--- config.mk ---
export PLATFORM = ihp-sg13g2
export DESIGN_NAME = apu_frame_sequencer
export DESIGN_NICKNAME = d
export VERILOG_FILES = /design/src/rtl/apu_frame_sequencer.sv
export SDC_FILE = /design/constraint.sdc
export NUM_CORES = 1
export LEC_CHECK = 0
export BUFFER_PORTS_ARGS = -buffer_cell sg13g2_buf_2
export CAP_MARGIN = 20
export CORE_ASPECT_RATIO = 1.1
export CORE_MARGIN = 17
export CORE_UTILIZATION = 55
export CTS_CLUSTER_SIZE = 5
export DETAILED_ROUTE_END_ITERATION = 16
export PLACE_DENSITY = 0.76
export SYNTH_ARGS = -nofsm -noshare
export SYNTH_HDL_FRONTEND = slang
export SYNTH_SLANG_ARGS = --single-unit
--- constraint.sdc ---
create_clock -name clk -period 3.52 [get_ports clk]
set_input_delay 0 -clock clk [delete_from_list [all_inputs] [get_ports clk]]
set_output_delay 0 -clock clk [all_outputs]
set_load 0.02 [all_outputs]
--- src/rtl/apu_frame_sequencer.sv ---
// APU frame sequencer: counts APU-rate enables and issues quarter/half-frame
// strobes on a 4-step or 5-step schedule, plus the frame interrupt flag.
// Frame-counter register writes are staged and take effect on the next ce.
module apu_frame_sequencer #(
  parameter int STEP1 = 3728,
  parameter int STEP2 = 7456,
  parameter int STEP3 = 11185,
  parameter int STEP4 = 14914,
  parameter int STEP5 = 18640,
  parameter int CNTW  = 15
) (
  input  logic       clk,
  input  logic       reset,
  input  logic       ce,
  input  logic       cfg_wr,
  input  logic       cfg_mode5,
  input  logic       cfg_irq_inhibit,
  input  logic       irq_ack,
  output logic       quarter_frame,
  output logic       half_frame,
  output logic       frame_irq,
  output logic [2:0] step
);

  // State index is the index of the next event to fire.
  typedef enum logic [2:0] {S0 = 3'd0, S1 = 3'd1, S2 = 3'd2, S3 = 3'd3, S4 = 3'd4} state_t;

  state_t            step_reg, step_next;
  logic [CNTW-1:0]   cnt_reg, cnt_next;
  logic [CNTW-1:0]   target;
  logic              mode5_reg, mode5_next;
  logic              inhibit_reg, inhibit_next;
  logic              pending_reg, pending_next;
  logic              p_mode5_reg, p_mode5_next;
  logic              p_inhibit_reg, p_inhibit_next;
  logic              qf_reg, qf_next;
  logic              hf_reg, hf_next;
  logic              irq_reg, irq_next;
  logic              apply;
  logic              count_en;
  logic              match;
  logic              irq_set;

  // Event threshold for the step the FSM is waiting on.
  always_comb begin
    target = CNTW'(STEP5);
    case (step_reg)
      S0:      target = CNTW'(STEP1);
      S1:      target = CNTW'(STEP2);
      S2:      target = CNTW'(STEP3);
      S3:      target = CNTW'(STEP4);
      default: target = CNTW'(STEP5);
    endcase
  end

  // A write arriving on a ce cycle counts as pending already, so that ce
  // neither counts nor matches; the write is applied on the following ce.
  assign apply    = ce && pending_reg;
  assign count_en = ce && !pending_reg && !cfg_wr;
  assign match    = (cnt_reg == target);

  // Next-state: pending write staging, write apply, counting and step events.
  always_comb begin
    step_next      = step_reg;
    cnt_next       = cnt_reg;
    mode5_next     = mode5_reg;
    inhibit_next   = inhibit_reg;
    pending_next   = pending_reg;
    p_mode5_next   = p_mode5_reg;
    p_inhibit_next = p_inhibit_reg;
    qf_next        = 1'b0;
    hf_next        = 1'b0;
    irq_set        = 1'b0;

    if (cfg_wr) begin
      pending_next   = 1'b1;
      p_mode5_next   = cfg_mode5;
      p_inhibit_next = cfg_irq_inhibit;
    end else if (apply) begin
      pending_next = 1'b0;
    end

    if (apply) begin
      mode5_next   = p_mode5_reg;
      inhibit_next = p_inhibit_reg;
      cnt_next     = '0;
      step_next    = S0;
      // Entering 5-step mode clocks the units once immediately.
      qf_next      = p_mode5_reg;
      hf_next      = p_mode5_reg;
    end else if (count_en) begin
      cnt_next = cnt_reg + CNTW'(1);
      if (match) begin
        case (step_reg)
          S0: begin
            qf_next   = 1'b1;
            step_next = S1;
          end
          S1: begin
            qf_next   = 1'b1;
            hf_next   = 1'b1;
            step_next = S2;
          end
          S2: begin
            qf_next   = 1'b1;
            step_next = S3;
          end
          S3: begin
            if (mode5_reg) begin
              step_next = S4;
            end else begin
              qf_next   = 1'b1;
              hf_next   = 1'b1;
              irq_set   = !inhibit_reg;
              cnt_next  = '0;
              step_next = S0;
            end
          end
          default: begin
            qf_next   = 1'b1;
            hf_next   = 1'b1;
            cnt_next  = '0;
            step_next = S0;
          end
        endcase
      end
    end
  end

  // IRQ flag: inhibit-write clear beats set, set beats acknowledge.
  always_comb begin
    irq_next = irq_reg;
    if (cfg_wr && cfg_irq_inhibit) begin
      irq_next = 1'b0;
    end else if (irq_set) begin
      irq_next = 1'b1;
    end else if (irq_ack) begin
      irq_next = 1'b0;
    end
  end

  // State registers with synchronous reset.
  always_ff @(posedge clk) begin
    if (reset) begin
      step_reg      <= S0;
      cnt_reg       <= '0;
      mode5_reg     <= 1'b0;
      inhibit_reg   <= 1'b0;
      pending_reg   <= 1'b0;
      p_mode5_reg   <= 1'b0;
      p_inhibit_reg <= 1'b0;
      qf_reg        <= 1'b0;
      hf_reg        <= 1'b0;
      irq_reg       <= 1'b0;
    end else begin
      step_reg      <= step_next;
      cnt_reg       <= cnt_next;
      mode5_reg     <= mode5_next;
      inhibit_reg   <= inhibit_next;
      pending_reg   <= pending_next;
      p_mode5_reg   <= p_mode5_next;
      p_inhibit_reg <= p_inhibit_next;
      qf_reg        <= qf_next;
      hf_reg        <= hf_next;
      irq_reg       <= irq_next;
    end
  end

  assign quarter_frame = qf_reg;
  assign half_frame    = hf_reg;
  assign frame_irq     = irq_reg;
  assign step          = step_reg;

endmodule

Word-level counts from Yosys, hierarchy flattened
Cells that the tools add are included.
Widths: inputs -> output; s select.
- register bits: 26
- input bits: 7
- output and inout bits: 6
- logic and storage cells: 54
- $add $sub $neg: 1
- equal/unequal tests: 4
- mux-type cells: 24
- reduce and logical (&&, ||, !) cells: 15
- operators by type and width (cell ; count):
    $pmux 15 s4 ; 1
    $mux 15 ; 2
    $pmux 15 s2 ; 1
    $mux 1 ; 17
    $add 15x1->15 const B ; 1
    $eq 15x15->1 ; 1
    $pmux 3 s4 ; 1
    $eq 3x2->1 const B ; 2
    $reduce_or 2->1 ; 3
    $logic_and 1x1->1 ; 4
    $reduce_bool 2->1 ; 2
    $eq 3x1->1 const B ; 1
    $logic_not 1->1 ; 3
    $logic_not 3->1 ; 1
    $mux 3 ; 1
    $reduce_or 3->1 ; 1
    $pmux 1 s2 ; 1
    $reduce_and 2->1 ; 1

Logic depth before layout (Yosys ltp)
Gate-level depths: netlist of the first run.
- depth after elaboration: 7
- gate-level depth with buffers: 8

Worst setup path after synthesis of the first run
OpenSTA, ideal clock, no wires.
- kind: flip-flop to flip-flop
- from: register step_reg[2], in the netlist step[2]
- to: register irq_reg, in the netlist frame_irq
- data arrival time: 1.245 ns
- setup slack: 2.137 ns
- cell stages (with the launch flop): 9
- buffers on the path: 2
- period minus slack after synthesis: 1.383 ns
- cells stage by stage: dfrbpq_1 > buf_16 > nand2b_2 > or4_1 > a221oi_1 > and3_2 > buf_8 > nand3_1 > a221oi_1
- word-level cells in the longest chain between the ends: 7
- RTL lines (what ; line ; text):
    start: declaration ; 28 ; state_t step_reg, step_next;
    start signal: assignment ; 156 ; step_reg <= step_next;
    $eq 3x2->1 (tied with other cells) ; 47, 94 ;
    $pmux 15 s4 ; 47 ; case (step_reg)
    $eq 15x15->1 ; 60 ; assign match = (cnt_reg == target);
    $mux 1 (*) ; 93 ; if (match) begin
    $mux 1 (*) ; 91 ; end else if (count_en) begin
    $mux 1 (*) ; 83 ; if (apply) begin
    $mux 1 or $reduce_bool 2->1 (tied branches) ; - ;
    end signal: assignment ; 165 ; irq_reg <= irq_next;
    end: declaration ; 38 ; logic irq_reg, irq_next;
Mark *: on every way between the ends. The rest lies on a longest branch, timed or not.
A chain may end at the register's enable or synchronous reset.

Final worst setup path of the first run
- from: register step_reg[1], in the netlist step[1]
- to: register irq_reg, in the netlist frame_irq
Same word-level chain as after synthesis.

==> results of run 1 <==
cells in the final DEF, fill, tap and decap left out, drive strengths merged:
master / Yosys / final
nor3: 13 / 13
nand2: 17 / 17
a21o: 2 / 2
nand3: 12 / 12
a21oi: 13 / 13
nand4: 8 / 8
mux2: 2 / 2
xnor2: 7 / 7
xor2: 7 / 7
and3: 3 / 3
nor4: 4 / 4
tiehi: 1 / 26
and4: 3 / 3
nand3b: 2 / 2
dfrbpq: 26 / 26
and2: 3 / 3
buf: 11 / 28
dlygate4sd3: 0 / 2
a221oi: 3 / 3
nor2: 20 / 20
a22oi: 2 / 2
inv: 5 / 7
nor2b: 2 / 2
nand2b: 8 / 8
or4: 1 / 1
o21ai: 14 / 14
or2: 2 / 2
or3: 1 / 1
metrics by stage:
| stage | hold slack, ps | total power [uW] | std cells |
|---|---|---|---|
| detailed placement | 167.3 | 434.1 | 229 |
| global placement | 159.0 | 433.3 | 229 |
| CTS | 4.374 | 551.0 | 238 |
| finish | 12.36 | 547.4 | 238 |
| global route | 8.826 | 565.8 | 238 |
| floorplan | 86.47 | 427.5 | 217 |
metal layers:
metal	up-vias	share of wire, %	track usage [%]
Metal3	40	39	9.079
Metal4	0	4.2	0.2118
Metal2	688	57	19.57
Metal5	-	0	0
Metal1	761	-	-
power breakdown:
group | internal, uW | total, uW | switching (uW)
combinational | 9.01 | 26.6 | 17.6
sequential | 402 | 405 | 2.17
clock | 54.2 | 116 | 61.9
critical path, delay by kind of cell (launching register included):
family	cells	cell delay (ps)
compound gates	3	570
buf+inv	2	400
flops	1	250
simple gates	2	210
mux	1	200
repair_timing:
item / CTS / global route
gates resized for setup: 0 / 0
endpoints found under the setup margin: 0 / 0
hold endpoints to repair: 3 / 0
setup buffers: 0 / 0
hold buffers: 2 / 0
cells by family after synthesis:
family          after synthesis  share of synthesized area (%)
simple gates                 99                          30.70
compound gates               34                          11.42
flops                        26                          43.36
buf+inv                      16                          6.115
xor+xnor                     14                          6.918
mux                           2                          1.235
other cells                   1                         0.2471
worst paths after layout:
| path | end | cells after the start | slack [ps] |
|---|---|---|---|
| worst max-delay path | frame_irq | 8 | 1750 |
| worst min-delay path | frame_irq | 3 | 10 |
| worst max register to register | frame_irq | 8 | 1750 |
| worst min register to register | p_inhibit_reg | 2 | 310 |
cell type report:
cell class | count | share of cell area (%)
Clock inverter | 2 | 0.3328
Inverter | 5 | 0.8319
Tie cell | 26 | 5.768
Clock buffer | 5 | 2.219
Timing Repair Buffer | 25 | 6.767
Sequential cell | 26 | 38.94
Multi-Input combinational cell | 149 | 45.15
==> key figures, run 1 <==
Global routing
  • Initial antenna violation count: 0
  • Total global routing overflow: 0
  • Vias in the first global route: roughly 1500
  • Largest net degree at the start of global routing: 9
  • GRT Resource Usage Total: 6.860%
  • First-pass GRT wire length: 8892 um

Clocking
  • H-tree depth reported by CTS: 2
  • Cts bufs inserted: 5
  • CTS tree: done
  • Clock sinks: 26
  • Reg clk slew, reported paths: about 50 ps
  • Clk Latency, worst-skew pair: roughly 190 ps
  • Clk root buf: buf_4
  • Clock Tree Buf Depth: 2

Worst setup path
  • Largest stage delay on the critical path: about 360 ps
  • Critical path class: flop to flop
  • Critical Path RT: 3570 ps
  • CP Capture Type: flop
  • Reg2reg start: step[1]
  • Crit path cell chain: buf_1 > mux2_1 > nor2_1 > a21oi_1 > a221oi_1 > buf_1 > nand3_1 > a221oi_1
  • Critical Path AT: roughly 1800 ps
  • Crit-path max FO: 8
  • Startpoint types: flop
  • Crit path from: step[1]
  • Critical-path top delay cell: a221oi_1

Hold path
  • Hold crit path type: primary input to flop
  • Worst Hold Launch: irq_ack

Detailed routing
  • Metal4 WL post-DR: 220 um
  • Metal3 wire length: 2004 um
  • DRT antenna net count: 0
  • Wirelength per Cell: about 22 um
  • Initial DRT Pass Iterations: 5
  • Via density per instance: 6.256
  • Vias: approximately 1500
  • Wire length on Metal2: 2978 um
  • Post-Route WL: around 5200 um
  • Iter 0 DRT Violations: around 160
  • Residual DRC: 0

Logic synthesis
  • Most common library cells after synthesis: dfrbpq_1, nor2_1, nand2_1
  • Synthesis-stage register bit count: 26
  • Leading cell types by total area after synthesis: dfrbpq_1, nor2_1, o21ai_1
  • Synth Cell Area: 2938 um^2
  • Synth area leader: dfrbpq_1
  • Register area share after synthesis: 43.36%
  • Syn avg cell area: 15.30 um^2
  • Syn. warnings: 1
  • Post-synth top area share: 43.36%
  • Ys flop type: dfrbpq_1
  • Synthesized instance count: between 150 and 200
  • Most common cell in the netlist: dfrbpq_1
  • Distinct cell type count after synthesis: 33

Cells and area
  • Post-route design area: ~3300 um^2
  • Final core occ: 65.90%
  • Synthesis-to-layout area growth: 11.36%
  • # fillers: between 200 and 300
  • Share of layout cells above drive strength 1: 7.983%
  • Multi-input gate area: between 1000 and 1500 um^2
  • Register Area: 1274 um^2
  • ANT cells: 0
  • Max reg flops: 15
  • Final nets: 245

Placement
  • Dpl cell area: 3155 um^2
  • Dpl ws: 1801 ps
  • RD Place Congestion: roughly 0.47
  • DP Wirelength: 4063 um
  • Count of input and output buffers: 12

Floorplanning
  • Die area: 11470 um^2
  • Number of tapcells: 0
  • Io pins: 13
  • Initial Utilization: 59.17%
  • Row Count: 19
  • Height of the chip: 110.7 um
  • Total core area: 4964 um^2
  • Die X: 103.7 um

Timing
  • Min cycle time layout: 1771 ps
  • Number of max-fanout violations in the final report: 0
  • Max-slew headroom: 84.76%
  • RSZ-0062 raised after global routing: false
  • Worst slew pin tran: 382.1 ps
  • Slew Viols, Final: 0
  • Setup TNS: 0 ps
  • Final Cycle Share: 50.30%
  • Setup violators final: 0
  • Fin worst setup slack: between 1500 and 2000 ps
  • Final Hold Vio Count: 0
  • Skew final: 3.556 ps
  • Max Fclk: 564.8 MHz

Status
  • Status: finished clean

Run
  • Max Cap Viol: 0

Pwr
  • Power density cells: 167.3 nW/um^2
  • Peak supply drop: between 1 and 1.5 mV
  • Static Leak: approximately 0.12 uW
Note: power is estimated with default switching activity, not from simulation.
==> run 2, diff against run 1 <==
--- a/config.mk
+++ b/config.mk
@@ -5,6 +5,7 @@
 export SDC_FILE = /design/constraint.sdc
 export NUM_CORES = 1
 export LEC_CHECK = 0
+export ABC_AREA = 1
 export BUFFER_PORTS_ARGS = -buffer_cell sg13g2_buf_2
 export CAP_MARGIN = 20
 export CORE_ASPECT_RATIO = 1.1
==> constraint.sdc (replaced) <==
create_clock -name clk -period 1.7 [get_ports clk]
set_input_delay 0 -clock clk [delete_from_list [all_inputs] [get_ports clk]]
set_output_delay 0 -clock clk [all_outputs]
set_load 0.02 [all_outputs]
==> key figures, run 2 <==
Status
  • Status: finished clean

Timing
  • Setup TNS: 0 ps (unchanged)
  • Final Hold Vio Count: 0 (unchanged)
  • Number of max-fanout violations in the final report: 0 (unchanged)
  • Setup violators final: 0 (unchanged)
  • Max-slew headroom: 89.92% (+5.2 points)
  • Skew final: 1.826 ps (-1.730 ps)
  • Final Cycle Share: 84.81% (+35 points)
  • Worst slew pin tran: 252.8 ps (-129.3 ps)
  • Max Fclk: 693.6 MHz (+23%)
  • Slew Viols, Final: 0 (unchanged)
  • Min cycle time layout: 1442 ps (-328.8 ps)
  • RSZ-0062 raised after global routing: false

Detailed routing
  • Wire length on Metal2: 2522 um (-15%)
  • Wirelength per Cell: 17.43 um (-20%)
  • Metal4 WL post-DR: 121 um (-45%)
  • Via density per instance: 5.245 (-16%)
  • Vias: 1348 (-9.5%)
  • DRT antenna net count: 0 (unchanged)
  • Metal3 wire length: 1835 um (-8.4%)
  • Initial DRT Pass Iterations: 4 (-1)
  • Residual DRC: 0 (unchanged)
  • Post-Route WL: 4479 um (-14%)
  • Iter 0 DRT Violations: 105 (-34%)

Global routing
  • Vias in the first global route: 1390 (-6.1%)
  • Initial antenna violation count: 0 (unchanged)
  • Largest net degree at the start of global routing: 9 (unchanged)
  • GRT Resource Usage Total: 6.317% (-0.54 points)
  • First-pass GRT wire length: 7819 um (-12%)
  • Total global routing overflow: 0 (unchanged)

Worst setup path
  • Largest stage delay on the critical path: 240 ps (-120 ps)
  • CP Capture Type: flop
  • Startpoint types: flop
  • Critical Path RT: 1780 ps (-1790 ps)
  • Critical-path top delay cell: dfrbpq_1
  • Crit-path max FO: 7 (-1)
  • Critical path class: flop to flop
  • Critical Path AT: 1530 ps (-290 ps)
  • Crit path top cell by count: nand2_1
  • Crit path cell chain: buf_1 > nand2_2 > nand2_1 > nand2_1 > nor2_1 > nand2_1 > nor3_2 > buf_1 > nand3_1 > nand2_1 > nor2_2

Logic synthesis
  • Synth area leader: dfrbpq_1
  • Synth Cell Area: 2800 um^2 (-4.7%)
  • Most common cell in the netlist: nand2_1
  • Most common library cells after synthesis: nand2_1, dfrbpq_1, inv_1
  • Distinct cell type count after synthesis: 24 (-27%)
  • Post-synth top area share: 45.50% (+2.1 points)
  • Register area share after synthesis: 45.50% (+2.1 points)
  • Leading cell types by total area after synthesis: dfrbpq_1, nand2_1, nand3_1
  • Syn. warnings: 1 (unchanged)
  • Syn avg cell area: 13.72 um^2 (-10%)
  • Synthesized instance count: 204 (+6.3%)
  • Ys flop type: dfrbpq_1
  • Synthesis-stage register bit count: 26 (unchanged)

Cells and area
  • Share of layout cells above drive strength 1: 13.23% (+5.2 points)
  • Final nets: 264 (+7.8%)
  • Synthesis-to-layout area growth: 16.72%
  • Most common cell after layout, fill and taps aside: nand2_1
  • # fillers: 268 (unchanged)
  • Commonest cells after routing, fill and taps aside: nand2_1, inv_1, dfrbpq_1, tiehi, nor2_1
  • Max reg flops: 15 (unchanged)
  • ANT cells: 0 (unchanged)
  • Non-filler cells, final: 257 (+8.0%)
  • Register Area: 1274 um^2 (unchanged)
  • Multi-input gate area: 1337 um^2 (-9.5%)

Placement
  • RD Place Congestion: 0.4754 (+0.36%)
  • Dpl cells: 245 (+7.0%)
  • DP Wirelength: 3501 um (-14%)
  • Count of input and output buffers: 12 (unchanged)

Pwr
  • Sequential share of power: 74.2% (+0.3 points)
  • Peak supply drop: 3.138 mV (+140%)
  • Static Leak: 0.1071 uW (-7.7%)
  • Combinational share of power: 4.5% (-0.4 points)
  • Net Sw Power: 163.6 uW (+100%)
  • Power density cells: 345.6 nW/um^2 (+110%)
  • Clock power frac: 21.3% (about the same)
  • Power Internal: 965.7 uW (+110%)
  • Switching Fraction: 14.48% (-0.44 points)

Clocking
  • CTS tree: done
  • H-tree depth reported by CTS: 2 (unchanged)
  • Clock sinks: 26 (unchanged)
  • Cts bufs inserted: 5 (unchanged)
  • Post-CTS resize count: 0 (unchanged)
  • Clk Latency, worst-skew pair: 190 ps (about the same)
  • Reg clk slew, reported paths: 50 ps (about the same)
  • Clk root buf: buf_4
  • Clock Tree Buf Depth: 2 (unchanged)

Floorplanning
  • Number of tapcells: 0 (unchanged)
  • Die X: 102.0 um (-1.6%)
  • Total core area: 4861 um^2 (-2.1%)
  • Initial Utilization: 57.60% (-1.6 points)
  • Die area: 11100 um^2 (-3.2%)
  • Height of the chip: 108.8 um (-1.6%)
  • Io pins: 13 (unchanged)
  • Row Count: 19 (unchanged)

Hold path
  • Hold crit path type: primary input to flop

Run
  • Max Cap Viol: 0 (unchanged)
run 2: changes by cell type after synthesis, sizes merged, moves of 5 or more:
cell,before,now
inv,5,27
nand2b,8,2
o21ai,14,4
nor2,20,30
nand4,8,3
nand2,17,47
nand3,12,21
buf,11,2
nor3,13,8
run 2: final timing paths:
check        cells after the start       from  slack [ps]          end
max                             11    step[1]         260      step[2]
min                              3         ce          40  inhibit_reg
max reg2reg                     11    step[1]         260      step[2]
min reg2reg                      2  frame_irq         300    frame_irq
run 2: final cells by class:
cell class / instances / area share [%]
Timing Repair Buffer: 23 / 7.163
Clock inverter: 2 / 0.3331
Sequential cell: 26 / 38.98
Tie cell: 26 / 5.775
Multi-Input combinational cell: 148 / 40.92
Inverter: 27 / 4.609
Clock buffer: 5 / 2.221
run 2: cell families (layout without fill, tap and decap cells):
group,after synthesis,count (layout),synth area share (%)
flops,26,26,45.50
other cells,1,26,0.2592
buf+inv,29,57,6.481
simple gates,117,117,35.45
compound gates,21,21,7.129
xor+xnor,10,10,5.185
run 2: what timing repair did:
| action | 4_1_cts | 5_1_grt |
|---|---|---|
| setup buffers | 0 | 0 |
| hold buffers | 5 | 0 |
| hold endpoints to repair | 5 | 0 |
run 2: critical path: cells and delay by family, from the launching register on:
family / cells / cell delay, ps
simple gates: 9 / 760
flops: 1 / 240
buf+inv: 2 / 350
run 2: power groups by stage:
stage | Clock, uW | Sequential (uW) | Combinational [uW]
3_5_place_dp | 0 | 850 | 42.0
6_report | 241 | 838 | 50.4
4_1_cts | 251 | 838 | 48.9
2_1_floorplan | 0 | 849 | 26.9
5_1_grt | 276 | 837 | 57.1
3_3_place_gp | 0 | 850 | 41.8
run 2: through the flow:
step                      util, %  area [um^2]  total power (uW)  worst slack (ps)  hold slack [ps]
final                       67.23         3268              1129             258.3            36.20
after floorplan                 -         2981             875.8             463.4            52.72
after detailed placement    63.83         3103             891.8             277.6            165.0
after global placement      63.83         3103             891.4             283.0            166.0
after global routing        67.23         3268              1171             88.61            20.47
after CTS                   67.23         3268              1137             262.4            23.80
run 2: metal layers:
layer / vias up / share of wire [%] / track usage, %
Metal1: 752 / - / -
Metal2: 578 / 56 / 17.54
Metal3: 18 / 41 / 8.877
Metal4: 0 / 2.7 / 0.04363
Metal5: - / 0 / 0
